==> src/rtl/ms2xs_pkg.sv <==
// ms2xs_pkg: shared types, field offsets and helpers for the ms2xs feeder.
package ms2xs_pkg;

    localparam logic [1:0] T_ZERO = 2'b00;
    localparam logic [1:0] T_POS  = 2'b01;
    localparam logic [1:0] T_NEG  = 2'b10;

    localparam int H_LSB   = 4;
    localparam int R_LSB   = 2;
    localparam int SEL_LSB = 24;

    typedef enum logic [1:0] {S_IDLE, S_RUN, S_FIN} state_t;

    function automatic int clog2(input int v);
        int r;
        r = 0;
        for (int i = 0; i < 31; i++)
            if ((1 << i) < v) r = i + 1;
        return r;
    endfunction

    // The illegal code 2'b11 is forwarded to the multiplier as zero.
    function automatic logic [1:0] tcode(input logic [1:0] c);
        return (c == T_POS || c == T_NEG) ? c : T_ZERO;
    endfunction

endpackage

==> src/rtl/ms2xs_skid.sv <==
// ms2xs_skid: two-entry FIFO; the head entry drives the output directly.
module ms2xs_skid #(
    parameter int W = 33
) (
    input  logic         clk,
    input  logic         reset,
    input  logic         push_i,
    input  logic         pop_i,
    input  logic [W-1:0] din_i,
    output logic [W-1:0] dout_o,
    output logic [1:0]   occ_o
);
    logic [W-1:0] head_q, tail_q;
    logic [1:0]   occ_q, occ_d;
    logic         to_head;

    assign occ_d   = occ_q + {1'b0, push_i} - {1'b0, pop_i};
    assign to_head = occ_q == 2'd0 || (occ_q == 2'd1 && pop_i);
    assign dout_o  = head_q;
    assign occ_o   = occ_q;

    always_ff @(posedge clk) begin
        if (!reset) begin
            head_q <= '0;
            tail_q <= '0;
            occ_q  <= '0;
        end else begin
            occ_q <= occ_d;
            if (pop_i) head_q <= tail_q;
            if (push_i && to_head) head_q <= din_i;
            if (push_i && !to_head) tail_q <= din_i;
        end
    end

endmodule

==> src/rtl/ms2xs_feeder.sv <==
// ms2xs_feeder: streams packed (h, r, m) coefficient words to the NTRU multiplier
// and writes the returned result words into the result buffer.
module ms2xs_feeder
    import ms2xs_pkg::*;
#(
    parameter  int D_WIDTH = 32,
    parameter  int N       = 11,
    parameter  int q       = 2048,
    parameter  int SRC_LAT = 1,
    localparam int QW      = clog2(q - 1),
    localparam int AW      = clog2(N)
) (
    input  logic               clk,
    input  logic               reset,
    input  logic               start,
    input  logic [1:0]         sel,
    output logic [AW-1:0]      src_addr,
    output logic               src_re,
    input  logic [QW-1:0]      src_h,
    input  logic [1:0]         src_r,
    input  logic [1:0]         src_m,
    output logic [D_WIDTH-1:0] m_tdata,
    output logic               m_tvalid,
    output logic               m_tlast,
    input  logic               m_tready,
    input  logic [D_WIDTH-1:0] s_tdata,
    input  logic               s_tvalid,
    input  logic               s_tlast,
    output logic               s_tready,
    output logic               res_we,
    output logic [AW-1:0]      res_addr,
    output logic [QW-1:0]      res_data,
    output logic               busy,
    output logic               done,
    output logic               err
);
    localparam logic [AW-1:0] LAST = AW'(N - 1);

    if (QW + 4 > 24 || SRC_LAT != 1 || D_WIDTH < SEL_LSB + 2) begin : g_bad_cfg
        $error("ms2xs_feeder: unsupported parameter set");
    end

    state_t          state_q;
    logic [1:0]      sel_q, occ;
    logic [AW-1:0]   rd_cnt_q, wr_cnt_q;
    logic            rd_done_q, tx_done_q, rx_done_q, inflight_q, inflight_last_q;
    logic            m_hs, s_hs, rx_last, tx_fin, rx_fin;
    logic [D_WIDTH:0] head, push_word;
    logic [D_WIDTH-QW-3:0] unused_hi;

    assign m_hs      = m_tvalid && m_tready;
    assign s_hs      = s_tvalid && s_tready;
    assign m_tvalid  = occ != 2'd0;
    assign m_tdata   = head[D_WIDTH-1:0];
    assign m_tlast   = m_tvalid && head[D_WIDTH];
    assign s_tready  = state_q == S_RUN && !rx_done_q;
    assign res_we    = s_hs;
    assign res_addr  = wr_cnt_q;
    assign res_data  = s_tdata[QW-1:0];
    assign src_addr  = rd_cnt_q;
    assign rx_last   = s_tlast || wr_cnt_q == LAST;
    assign tx_fin    = tx_done_q || (m_hs && m_tlast);
    assign rx_fin    = rx_done_q || (s_hs && rx_last);
    assign unused_hi = s_tdata[D_WIDTH-1:QW+2];

    // Occupancy is taken net of this cycle's pop so a full-rate stream never bubbles.
    assign src_re = reset && !rd_done_q &&
        (state_q == S_IDLE ? start :
         state_q == S_RUN && (3'(occ) + 3'(inflight_q) - 3'(m_hs)) < 3'd2);

    always_comb begin
        push_word                  = '0;
        push_word[D_WIDTH]         = inflight_last_q;
        push_word[H_LSB +: QW]     = src_h;
        push_word[R_LSB +: 2]      = tcode(src_r);
        push_word[1:0]             = tcode(src_m);
        push_word[SEL_LSB +: 2]    = sel_q;
    end

    ms2xs_skid #(.W(D_WIDTH + 1)) u_skid (
        .clk    (clk),
        .reset  (reset),
        .push_i (inflight_q),
        .pop_i  (m_hs),
        .din_i  (push_word),
        .dout_o (head),
        .occ_o  (occ)
    );

    always_ff @(posedge clk) begin
        if (!reset) begin
            state_q         <= S_IDLE;
            sel_q           <= '0;
            rd_cnt_q        <= '0;
            wr_cnt_q        <= '0;
            rd_done_q       <= 1'b0;
            tx_done_q       <= 1'b0;
            rx_done_q       <= 1'b0;
            inflight_q      <= 1'b0;
            inflight_last_q <= 1'b0;
            busy            <= 1'b0;
            done            <= 1'b0;
            err             <= 1'b0;
        end else begin
            inflight_q      <= src_re;
            inflight_last_q <= rd_cnt_q == LAST;
            if (src_re) begin
                if (rd_cnt_q == LAST) rd_done_q <= 1'b1;
                else rd_cnt_q <= rd_cnt_q + AW'(1);
            end
            if (m_hs && m_tlast) tx_done_q <= 1'b1;
            if (s_hs) begin
                if (rx_last) rx_done_q <= 1'b1;
                else wr_cnt_q <= wr_cnt_q + AW'(1);
                if (s_tdata[QW +: 2] != sel_q || s_tlast != (wr_cnt_q == LAST)) err <= 1'b1;
            end
            case (state_q)
                S_IDLE: if (start) begin
                    state_q <= S_RUN;
                    busy    <= 1'b1;
                    sel_q   <= sel;
                    err     <= 1'b0;
                end
                S_RUN: if (tx_fin && rx_fin) begin
                    state_q <= S_FIN;
                    busy    <= 1'b0;
                    done    <= 1'b1;
                end
                default: begin
                    state_q   <= S_IDLE;
                    done      <= 1'b0;
                    rd_cnt_q  <= '0;
                    wr_cnt_q  <= '0;
                    rd_done_q <= 1'b0;
                    tx_done_q <= 1'b0;
                    rx_done_q <= 1'b0;
                end
            endcase
        end
    end

endmodule

==> config.mk <==
export PLATFORM = ihp-sg13g2
export DESIGN_NAME = ms2xs_feeder
export DESIGN_NICKNAME = d
export VERILOG_FILES = /design/src/rtl/ms2xs_pkg.sv /design/src/rtl/ms2xs_skid.sv /design/src/rtl/ms2xs_feeder.sv
export SDC_FILE = /design/constraint.sdc
export NUM_CORES = 1
export LEC_CHECK = 0
export BUFFER_PORTS_ARGS = -buffer_cell sg13g2_buf_4
export CORE_ASPECT_RATIO = 0.75
export CORE_MARGIN = 24
export CORE_UTILIZATION = 55
export DETAILED_ROUTE_END_ITERATION = 8
export GPL_ROUTABILITY_DRIVEN = 0
export HOLD_SLACK_MARGIN = 0.12
export PLACE_DENSITY = 0.92
export REMOVE_ABC_BUFFERS = 1
export SLEW_MARGIN = 30
export SYNTH_ARGS = -nofsm -noshare
export SYNTH_HDL_FRONTEND = slang
export SYNTH_SLANG_ARGS = --single-unit
==> constraint.sdc <==
create_clock -name clk -period 3 [get_ports clk]
set_input_delay 0.3 -clock clk [delete_from_list [all_inputs] [get_ports clk]]
set_output_delay 0.3 -clock clk [all_outputs]
set_load 0.01 [all_outputs]
# After elaboration in Yosys (flattened, before gate mapping)
# Cells that the tools add are included.
# totals
output_inout_bits,59
ff_bits,58
# op_classes
n_lt_le_gt_ge,1
reduce_logical,38
eq_ne,12
add_sub_neg,6
n_mux,17
n_bitwise,3
# ops
op,n
$mux W33,2
$reduce_and A2 Y1,8
$logic_and A1 B1 Y1,13
$add A4 B1 Y4 const B,2
$eq A2 B1 Y1 const B,4
$eq A4 B4 Y1 const B,2
$mux W1,8
$mux W2,4
$logic_or A1 B1 Y1,7
$reduce_bool A2 Y1,3
$eq A2 B2 Y1 const B,2
$logic_not A2 Y1,2
$pmux W1 S2,2
$pmux W2 S2,1
$add A2 B1 Y3,1
$logic_not A1 Y1,3
$lt A3 B2 Y1 const B,1
$not A1 Y1,3
$reduce_and A3 Y1,1
$sub A3 B1 Y3,1
$add A2 B1 Y2,1
$ne A2 B1 Y1 const B,1
$ne A2 B2 Y1,1
$ne A2 B2 Y1 const B,1
3 further kinds,3

# Logic depth before layout (Yosys ltp)
# Gate-level depths: netlist (run 1).
# logic_depth
word_depth,8
depth_mapped,7
depth_no_buf,5

# Modules after synthesis
# Synthesis (run 1) repeated with hierarchy kept, for this count alone.
# unflattened
hier_cells,481
hier_area_um2,8516.8
# modules_own_cells
module,cells_per_inst,area_per_inst_um2,n_inst
ms2xs_skid,354,6531.8,1
ms2xs_feeder,127,1985.0,1

# Least setup slack after synthesis (run 1)
# No wires, ideal clock.
# synth_path
path_kind,input-to-output
start,input reset
end,output src_re
arrival_time_ns,0.705
stages,4
required_ns,2.700
path_buffers,1
path_slack_ns,1.995
cell_sequence,buf_2 > inv_1 > nor2_2 > and2_1
# synth_between
elab_chain_len,2
# synth_rtl
element,line_no,text
"start, declared",ms2xs_feeder.sv:14,"input logic reset,"
$logic_and A1 B1 Y1 (2 in series),ms2xs_feeder.sv:67,assign src_re = reset && !rd_done_q &&
"end, declared",ms2xs_feeder.sv:18,"output logic src_re,"
# Every way passes these cells.

# Worst setup path after layout (run 1)
# layout_path
start,"register u_skid.occ_q[1], in the netlist u_skid.occ_o[1]"
end,output src_re
# layout_between
elab_chain_len,7
elab_cells_between_ends,8
# layout_rtl
element,line_no,text
"start, declared",ms2xs_skid.sv:14,"logic [1:0] occ_q, occ_d;"
"start signal, assigned",ms2xs_skid.sv:26,occ_q <= '0;
"start signal, assigned",ms2xs_skid.sv:28,occ_q <= occ_d;
branches (longest 2 deep; another with $add A2 B1 Y3),--,
$sub A3 B1 Y3 *,ms2xs_feeder.sv:69,state_q == S_RUN && (3'(occ) + 3'(inflight_q) - 3'(m_hs)) < 3'd2);
$lt A3 B2 Y1 *,ms2xs_feeder.sv:69,
$logic_and A1 B1 Y1 *,ms2xs_feeder.sv:69,
$mux W1 *,ms2xs_feeder.sv:68,(state_q == S_IDLE ? start :
$logic_and A1 B1 Y1 *,ms2xs_feeder.sv:67,
# Mark *: on every way between the ends.

==> results.json, run 1 <==
{
  "clk_latency_ns": 0.33,
  "io_pins": 114,
  "critPathMaxFanout": 8,
  "grt_max_degree": 17,
  "synth-main-ff-cell": "dfrbpq_1",
  "synthMuxAreaShare_pct": 11.41,
  "clockBufferDepth": 2,
  "synth-simple-area-share_pct": 21.32,
  "timing.max_cap.violations": 0,
  "antenna_found_initial": 0,
  "area_growth_pct": 25.49,
  "status": "finished with violations",
  "hold_start": "sel[1]",
  "r2r_end": "u_skid.dout_o[2]",
  "finalWirelength_mm": 10.55,
  "cts_buffers": 17,
  "diodes": 0,
  "setup_violations": 0,
  "drc_errors": 0,
  "first_global_vias": 2449,
  "cts_hold_buf": 0,
  "num_rows": 22,
  "dpl.hpwl_mm": 8.283,
  "grt-ovfl-total": 0,
  "synth.avg_cell_area_um2": 16.72,
  "endpoint_kind": "output port",
  "ys.warnings.count": 1,
  "final_cell_mix": "dfrbpq_1 (58), tiehi (58), buf_4 (58)",
  "drt-metal2-wl_mm": 6.074,
  "pre_cts_slack_ns": 1.380,
  "netlist_instances": 333,
  "cpMaxStageDelayCell": "o21ai_1",
  "drtPass1Iterations": 4,
  "metal3WireLength_mm": 4.398,
  "reg2regPathDepth": 7,
  "cts_tree": "done",
  "rsz0062_at_grt": "false",
  "tns_ns": 0,
  "track_usage_pct": 6.759,
  "post-route-period-util_pct": 57.82,
  "clockRootBuffer": "buf_4",
  "yosys.area.top_type": "dfrbpq_1",
  "synth_area_um2": 5567,
  "die_w_um": 164.2,
  "max_stage_delay_ns": 0.36,
  "portBuffers": 57,
  "synth_comb_area_leader": "simple AND/OR/NAND/NOR gates",
  "cts_resized": 0,
  "ys_types": 30,
  "seq_area_frac_synth_pct": 51.04,
  "p_clk_share_pct": 33.2,
  "hold_viol_final": 0,
  "crit_family": "compound AO/OA/AOI/OAI gates",
  "r2r-start": "u_skid.occ_o[0]",
  "slew_headroom_pct": 82.88,
  "num_tap_cells": 0,
  "initial_core_util_pct": 57.63,
  "maxSlewViolCount": 0,
  "hp-class": "in2reg",
  "r2r_slack_ns": 1.48,
  "yosys.area_share.xor_xnor_pct": 1.825,
  "grt_pass1_wl_mm": 16.47,
  "wl_metal4_um": 73,
  "pwr-share-comb_pct": 8.9,
  "cts.reportedPaths.clkPinSlew_ns": 0.03,
  "vias": 2295,
  "die_area_um2": 22180,
  "path_cells": "buf_1 > o21ai_1 > a21oi_1 > o21ai_1 > and2_1 > buf_4",
  "routedWlPerCell_um": 23.81,
  "cp.buffers_inverters": 2,
  "multiInputGateArea_um2": 2194,
  "p_int_w": 0.001579,
  "synth.area.top_cells": "dfrbpq_1 (51%), mux2_1 (11%), buf_1 (6.5%)",
  "cts_setup_buffers": 0,
  "cp_common_cell": "o21ai_1",
  "drt_iter0_drc": 117,
  "vias_per_cell": 5.181,
  "seqCellArea_um2": 2841,
  "drive_gt1_share_pct": 17.61,
  "worst_slack_ns": 1.266,
  "arrival_ns": 1.43,
  "core_area_um2": 9660,
  "synth_top_area_share_pct": 51.04,
  "die_h_um": 135.1,
  "switchingPower_w": 0.0003247,
  "required_ns": 2.70,
  "synth_compound_area_share_pct": 4.857,
  "fin_crit_ns": 1.734,
  "cp-start-kind": "register",
  "drv_fanout": 1,
  "swShare_pct": 17.05,
  "ys_ff_latch": 58,
  "drtAntennaViolNets": 0,
  "path_class": "reg2out",
  "worstHoldPathCells": 3,
  "worst_pin_slew_ns": 0.4292,
  "p_seq_share_pct": 57.9,
  "clock_skew_ns": 0.002853,
  "hold_end": "sel_q[1]",
  "violations": "fanout limit",
  "fmax_mhz": 576.5,
  "p_leak_nw": 216.4,
  "n_fill_cell": 436,
  "cts_sinks": 58,
  "power_density_nw_per_um2": 272.6,
  "htree_num_levels": 4,
  "ir_drop_v": 0.003959,
  "finalNetCount": 494
}
[how the worst max path moves through the flow]
stage / startpoint / endpoint / slack [ns] / cells after the start
3_5_place_dp: m_tready / u_skid.tail_q[11] / 1.38 / 7
6_report: u_skid.occ_o[1] / src_re / 1.27 / 6
4_1_cts: u_skid.occ_o[1] / src_re / 1.26 / 6
2_1_floorplan: m_tready / u_skid.tail_q[10] / 1.46 / 4
5_1_grt: u_skid.occ_o[1] / src_re / 1.13 / 6
3_3_place_gp: m_tready / u_skid.tail_q[11] / 1.43 / 7
[power by group through the flow]
stage                     registers [W]  clock network, W  logic (W)
after floorplan                 0.00111                 0  0.0000879
after global placement          0.00111                 0   0.000162
after detailed placement        0.00111                 0   0.000167
after CTS                       0.00110          0.000642   0.000168
after global routing            0.00111          0.000675   0.000187
final                           0.00110          0.000633   0.000169
[cells in the mapped netlist, types with 4 or more instances]
| cell type | number |
|---|---|
| dfrbpq_1 | 58 |
| buf_1 | 50 |
| nor2_1 | 45 |
| mux2_1 | 35 |
| a21oi_1 | 21 |
| nor2b_1 | 19 |
| and2_1 | 18 |
| nor3_1 | 16 |
| nand2_1 | 10 |
| nand2b_1 | 8 |
| inv_1 | 7 |
| buf_2 | 6 |
| o21ai_1 | 6 |
| nand3_1 | 5 |
| xnor2_1 | 4 |
[worst register-to-register path, stage delays in order, from the launching register on]
cell	delay, ns
dfrbpq_1	0.23
or2_1	0.15
nand2_1	0.14
buf_1	0.23
buf_1	0.29
mux2_1	0.23
a21oi_1	0.09
nor2_1	0.05
[sequential cells by signal (all words and copies together) (netlist names)]
| name | cells |
|---|---|
| u_skid.dout_o | 18 |
| u_skid.tail_q | 18 |
| res_addr | 4 |
| src_addr | 4 |
| sel_q | 2 |
| state_q | 2 |
| u_skid.occ_o | 2 |
| busy | 1 |
| done | 1 |
| err | 1 |
| inflight_last_q | 1 |
| inflight_q | 1 |
| rd_done_q | 1 |
| rx_done_q | 1 |
| tx_done_q | 1 |
[layout make-up]
| type | count | area share, % |
|---|---|---|
| clock inverters | 6 | 0.4675 |
| multi-input cells | 207 | 31.40 |
| flip-flops and latches | 58 | 40.68 |
| tie cells | 73 | 7.584 |
| clock buffers | 17 | 5.610 |
| inverters | 7 | 0.5455 |
| repair buffers | 75 | 13.71 |
[per-stage QoR]
step	total power, W	area (µm²)	cells	hold WS [ns]	utilization, %
after global placement	0.001273	6561	420	0.2822	67.92
after global routing	0.001968	6985	443	0.1312	72.31
after detailed placement	0.001280	6561	420	0.2909	67.92
final	0.001904	6985	443	0.1455	72.31
after CTS	0.001913	6985	443	0.1362	72.31
after floorplan	0.001200	5603	345	0.2723	-
[kinds of logic (layout without fill, tap and decap cells)]
logic type             after synthesis  in the layout
buffers and inverters               66            105
AO/OA/AOI/OAI                       29             29
AND/OR/NAND/NOR                    136            136
flip-flops                          58             58
XOR/XNOR                             7              7
multiplexers                        35             35
other                                2             73
[layer usage]
metal | global-route usage, % | share of wire, % | vias to the layer above
Metal3 | 10.32 | 42 | 23
Metal1 | - | - | 1244
Metal5 | 0 | 0 | -
Metal2 | 17.58 | 58 | 1028
Metal4 | 0 | 0.69 | 0
No activity file was read; power rests on OpenSTA's default activity.
==> run 2: changes to the inputs <==
--- a/config.mk
+++ b/config.mk
@@ -8,11 +8,11 @@
 export BUFFER_PORTS_ARGS = -buffer_cell sg13g2_buf_4
 export CORE_ASPECT_RATIO = 0.75
 export CORE_MARGIN = 24
-export CORE_UTILIZATION = 55
+export CORE_UTILIZATION = 52
 export DETAILED_ROUTE_END_ITERATION = 8
 export GPL_ROUTABILITY_DRIVEN = 0
 export HOLD_SLACK_MARGIN = 0.12
-export PLACE_DENSITY = 0.92
+export PLACE_DENSITY = 0.87
 export REMOVE_ABC_BUFFERS = 1
 export SLEW_MARGIN = 30
 export SYNTH_ARGS = -nofsm -noshare
==> constraint.sdc (replaced) <==
create_clock -name clk -period 1.7 [get_ports clk]
set_input_delay 0.17 -clock clk [delete_from_list [all_inputs] [get_ports clk]]
set_output_delay 0.17 -clock clk [all_outputs]
set_load 0.01 [all_outputs]
==> run 2 against run 1 <==
The run still ends with fanout limit unresolved. Total power grew 79%. Routed wire length increased by 7.2%. Worst hold slack better by 0.0017 ns. Clock-buffer cell count unchanged. Flip-flop and latch count is the same. Sequential share of layout area decreased by 2.3 points. First-iteration DRC count rose by 48%. Sequential power increased by 77%. Via count rose by 6.9%. Critical endpoint unchanged.
==> results.json, run 2 (same netlist as run 1, synthesis figures left out) <==
{
  "core_area_um2": 10350,
  "area_growth_pct": 33.02,
  "cp-start-kind": "register",
  "grt_pass1_wl_mm": 17.59,
  "die_w_um": 167.5,
  "r2r_slack_ns": 0.27,
  "portBuffers": 57,
  "cts_hold_buf": 25,
  "routedWlPerCell_um": 24.11,
  "first_global_vias": 2561,
  "pwr-share-comb_pct": 10.0,
  "metal2_usage_pct": 18.13,
  "diodes": 0,
  "globalRoutemetal4Util_pct": 0,
  "required_ns": 1.53,
  "hold_end": "err",
  "cts.reportedPaths.clkPinSlew_ns": 0.03,
  "maxSlewViolCount": 0,
  "cts_setup_buffers": 0,
  "r2r-start": "u_skid.occ_o[0]",
  "htree_num_levels": 4,
  "p_int_w": 0.002818,
  "fin_crit_ns": 1.543,
  "vias": 2454,
  "violations": "fanout limit",
  "use_metal3_pct": 10.22,
  "cp_common_cell": "a21oi_1",
  "dpl.hpwl_mm": 8.660,
  "final_cell_mix": "dfrbpq_1 (58), tiehi (58), buf_4 (58)",
  "clockBufferDepth": 2,
  "max_stage_delay_ns": 0.33,
  "timing.max_cap.violations": 0,
  "reg2regPathDepth": 6,
  "drtPass1Iterations": 6,
  "die_area_um2": 23040,
  "cts_sinks": 58,
  "initial_core_util_pct": 53.79,
  "fin_util_pct": 71.55,
  "swShare_pct": 17.15,
  "tns_ns": 0,
  "status": "finished with violations",
  "switchingPower_w": 0.0005832,
  "setup_violations": 0,
  "track_usage_pct": 6.865,
  "path_cells": "buf_1 > a21oi_1 > a21oi_1 > o21ai_1 > and2_1 > buf_4",
  "ir_drop_v": 0.007528,
  "num_tap_cells": 0,
  "num_rows": 23,
  "critPathMaxFanout": 8,
  "path_class": "reg2out",
  "die_h_um": 137.6,
  "worst_pin_slew_ns": 0.3983,
  "clk_latency_ns": 0.33,
  "grt_max_degree": 17,
  "rsz0062_at_grt": "false",
  "finalWirelength_mm": 11.31,
  "p_seq_share_pct": 57.2,
  "cts_buffers": 17,
  "hp-class": "in2reg",
  "p_clk_share_pct": 32.8,
  "p_leak_nw": 239.7,
  "antenna_found_initial": 0,
  "cts_resized": 0,
  "grt-ovfl-total": 0,
  "endpoint_kind": "output port",
  "io_pins": 114,
  "worstHoldPathCells": 4,
  "clockRootBuffer": "buf_4",
  "drv_fanout": 1,
  "n_fill_cell": 478,
  "hold_viol_final": 0,
  "post-route-period-util_pct": 90.77,
  "clock_skew_ns": 0.006467,
  "hold_start": "s_tlast",
  "arrival_ns": 1.37,
  "cpMaxStageDelayCell": "o21ai_1",
  "cts_tree": "done",
  "finalNetCount": 520,
  "vias_per_cell": 5.232,
  "power_density_nw_per_um2": 459.3,
  "cp.buffers_inverters": 2,
  "drc_errors": 0,
  "fmax_mhz": 648.1,
  "busiest_layer": "Metal2",
  "drtAntennaViolNets": 0,
  "drive_gt1_share_pct": 17.06,
  "drt_iter0_drc": 173,
  "crit_family": "compound AO/OA/AOI/OAI gates",
  "slew_headroom_pct": 84.12,
  "r2r_end": "u_skid.tail_q[5]"
}
[run 2: through the flow]
step	instance area, µm²	hold WS, ns	power (W)	setup WS, ns	instances
finish	7405	0.1472	0.003401	0.1569	469
global route	7405	0.1589	0.003522	0.03017	469
CTS	7405	0.1313	0.003416	0.1582	469
global placement	6572	0.2833	0.002248	0.4324	421
floorplan	5603	0.2565	0.002118	0.2005	345
detailed placement	6572	0.2896	0.002261	0.3764	421
[run 2: worst max-delay path by stage]
| stage | startpoint | end | slack [ns] | cells past startpoint |
|---|---|---|---|---|
| 2_1_floorplan | u_skid.occ_o[0] | u_skid.tail_q[10] | 0.20 | 4 |
| 3_3_place_gp | u_skid.occ_o[1] | u_skid.dout_o[2] | 0.43 | 7 |
| 3_5_place_dp | u_skid.occ_o[1] | u_skid.dout_o[6] | 0.38 | 7 |
| 4_1_cts | u_skid.occ_o[1] | src_re | 0.16 | 6 |
| 5_1_grt | u_skid.occ_o[1] | src_re | 0.03 | 6 |
| 6_report | u_skid.occ_o[1] | src_re | 0.16 | 6 |
[run 2: power groups by stage]
| stage | Clock, W | Sequential (W) | Combinational [W] |
|---|---|---|---|
| global placement | 0 | 0.00196 | 0.000287 |
| floorplan | 0 | 0.00196 | 0.000155 |
| detailed placement | 0 | 0.00196 | 0.000298 |
| finish | 0.00112 | 0.00195 | 0.000340 |
| global route | 0.00120 | 0.00195 | 0.000374 |
| CTS | 0.00113 | 0.00195 | 0.000336 |
[run 2: layer usage]
metal | up-vias | part of all wire, % | routed length (µm)
Metal1 | 1298 | - | -
Metal4 | 4 | 2.5 | 286
Metal2 | 1096 | 57 | 6447
Metal5 | - | 0.16 | 18
Metal3 | 56 | 40 | 4556
[run 2: layout make-up]
| cell class | count | area, µm² | area share [%] |
|---|---|---|---|
| Timing Repair Buffer | 101 | 1377 | 18.60 |
| Tie cell | 73 | 529.8 | 7.155 |
| Sequential cell | 58 | 2841 | 38.37 |
| Inverter | 7 | 38.10 | 0.5146 |
| Multi-Input combinational cell | 207 | 2194 | 29.63 |
| Clock inverter | 6 | 32.66 | 0.4411 |
| Clock buffer | 17 | 391.9 | 5.293 |
[run 2: worst reg2reg max path: stages (launching register included)]
cell           delay, ns
dfrbpq_1            0.22
nor2b_1             0.11
o21ai_1             0.11
buf_1               0.22
mux2_1              0.21
and2_1              0.08
dlygate4sd3_1       0.37
==> run 3: changes to the inputs <==
--- a/config.mk
+++ b/config.mk
@@ -8,11 +8,11 @@
 export BUFFER_PORTS_ARGS = -buffer_cell sg13g2_buf_4
 export CORE_ASPECT_RATIO = 0.75
 export CORE_MARGIN = 24
-export CORE_UTILIZATION = 52
+export CORE_UTILIZATION = 47
 export DETAILED_ROUTE_END_ITERATION = 8
 export GPL_ROUTABILITY_DRIVEN = 0
 export HOLD_SLACK_MARGIN = 0.12
-export PLACE_DENSITY = 0.87
+export PLACE_DENSITY = 0.84
 export REMOVE_ABC_BUFFERS = 1
 export SLEW_MARGIN = 30
 export SYNTH_ARGS = -nofsm -noshare
==> constraint.sdc (replaced) <==
create_clock -name clk -period 1.4 [get_ports clk]
set_input_delay 0.14 -clock clk [delete_from_list [all_inputs] [get_ports clk]]
set_output_delay 0.14 -clock clk [all_outputs]
set_load 0.01 [all_outputs]
==> run 3 against run 2 <==
The flow still finishes with violations (fanout limit). Combinational power up 26%. Sequential share of layout area shrank 0.61 points. Sequential power rose by 22%. Total power up 22%. Non-clock buffer count grew 13. Cell area is 1.7% higher. Register-to-register slack got worse by 0.10 ns. Global-route usage down 0.58 points. Via count is 0.24% lower. Worst hold slack got worse by 0.011 ns. Clock power grew 21%. Routed wire length rose by 0.12%.
==> results.json, run 3 (same netlist as run 1, synthesis figures left out) <==
{
  "worst_pin_slew_ns": 0.2321,
  "arrival_ns": 1.25,
  "globalRoutemetal4Util_pct": 0,
  "vias": 2448,
  "drc_errors": 0,
  "htree_num_levels": 4,
  "io_pins": 114,
  "cts_buffers": 17,
  "busiest_layer": "Metal2",
  "cts_sinks": 58,
  "drv_fanout": 1,
  "ir_drop_v": 0.007564,
  "slew_headroom_pct": 90.74,
  "antenna_found_initial": 0,
  "drive_gt1_share_pct": 17.43,
  "timing.max_cap.violations": 0,
  "tns_ns": 0,
  "rsz0062_at_grt": "true",
  "required_ns": 1.26,
  "p_leak_nw": 298.7,
  "cts.reportedPaths.clkPinSlew_ns": 0.03,
  "hp-class": "in2reg",
  "critPathMaxFanout": 7,
  "fmax_mhz": 720.2,
  "num_rows": 24,
  "clock_skew_ns": 0.004758,
  "drt_iter0_drc": 123,
  "maxSlewViolCount": 0,
  "grt_pass1_wl_mm": 17.09,
  "pre_cts_slack_ns": 0.2177,
  "hold-worst-slack_ns": 0.1359,
  "die_h_um": 142.3,
  "use_metal3_pct": 9.618,
  "post-route-period-util_pct": 99.18,
  "n_fill_cell": 538,
  "die_w_um": 173.7,
  "routedWlPerCell_um": 23.49,
  "hold_viol_final": 0,
  "grt_max_degree": 17,
  "clk_latency_ns": 0.33,
  "dpl.hpwl_mm": 8.711,
  "worst_slack_ns": 0.01147,
  "path_class": "reg2out",
  "first_global_vias": 2516,
  "track_usage_pct": 6.285,
  "portBuffers": 57,
  "vias_per_cell": 5.079,
  "area_growth_pct": 35.33,
  "core_area_um2": 11370,
  "violations": "fanout limit",
  "initial_core_util_pct": 48.98,
  "clockBufferDepth": 2,
  "clockRootBuffer": "buf_4",
  "num_tap_cells": 0,
  "setup_violations": 0,
  "diodes": 0,
  "cp-start-kind": "register",
  "metal2_usage_pct": 16.42,
  "r2r_slack_ns": 0.17,
  "die_area_um2": 24700,
  "drtAntennaViolNets": 0,
  "total_power_w": 0.004143,
  "status": "finished with violations",
  "power_density_nw_per_um2": 550.0,
  "final_cell_mix": "buf_4 (59), tiehi (58), dfrbpq_1 (56)",
  "drtPass1Iterations": 4,
  "finalWirelength_mm": 11.32,
  "cts_tree": "done",
  "fin_crit_ns": 1.389,
  "endpoint_kind": "output port",
  "finalNetCount": 533,
  "final_common_cell": "buf_4",
  "grt-ovfl-total": 0
}
run 3: changes by cell type in the layout (fill, tap and decap cells not counted):
cell | before | now
a21oi_1 | 21 | 20
a21oi_2 | 0 | 1
buf_1 | 17 | 27
buf_4 | 58 | 59
dfrbpq_1 | 58 | 56
dfrbpq_2 | 0 | 2
dlygate4sd3_1 | 25 | 27
run 3: metrics by stage:
stage	cells	utilization, %	cell area [µm²]
floorplan	345	-	5603
global placement	424	58.00	6592
detailed placement	424	58.00	6592
CTS	476	65.77	7475
global route	482	66.28	7533
finish	482	66.28	7533
run 3: layout make-up:
type | instances | area [µm²] | share of cell area (%)
Tie cell | 73 | 529.8 | 7.033
Clock inverter | 6 | 32.66 | 0.4335
Sequential cell | 58 | 2845 | 37.76
Clock buffer | 17 | 391.9 | 5.202
Inverter | 7 | 38.10 | 0.5058
Timing Repair Buffer | 114 | 1497 | 19.87
Multi-Input combinational cell | 207 | 2199 | 29.19
run 3: path summary, 6_finish.rpt:
path,startpoint,end,cells past startpoint
min reg2reg,u_skid.tail_q[2],u_skid.tail_q[2],2
max,inflight_q,src_re,6
min,s_tdata[12],err,5
max reg2reg,inflight_q,src_addr[0],8
run 3: worst max-delay path, cell delays in order, from the launching register on:
cell and delay (ns):
dfrbpq_2 0.22, o21ai_1 0.14, a21oi_2 0.09, o21ai_1 0.16
buf_2 0.13, and2_1 0.09, buf_4 0.09
run 3: power breakdown:
group          switching, W  internal, W
Clock              0.000478     0.000871
Sequential        0.0000352      0.00233
Combinational      0.000193     0.000234
Total              0.000706      0.00344
run 3: what timing repair did:
item                                    4_1_cts  5_1_grt
hold buffers                                 27        0
setup buffers                                 2        6
endpoints found under the hold margin        42        0
resized for setup                             2        2
endpoints found under the setup margin        1        1
pin swaps                                     1        3
run 3: per-layer routing:
metal   vias up  wire length (µm)
Metal5        -                 0
Metal4        0               172
Metal3       39              4707
Metal2     1076              6443
Metal1     1333                 -
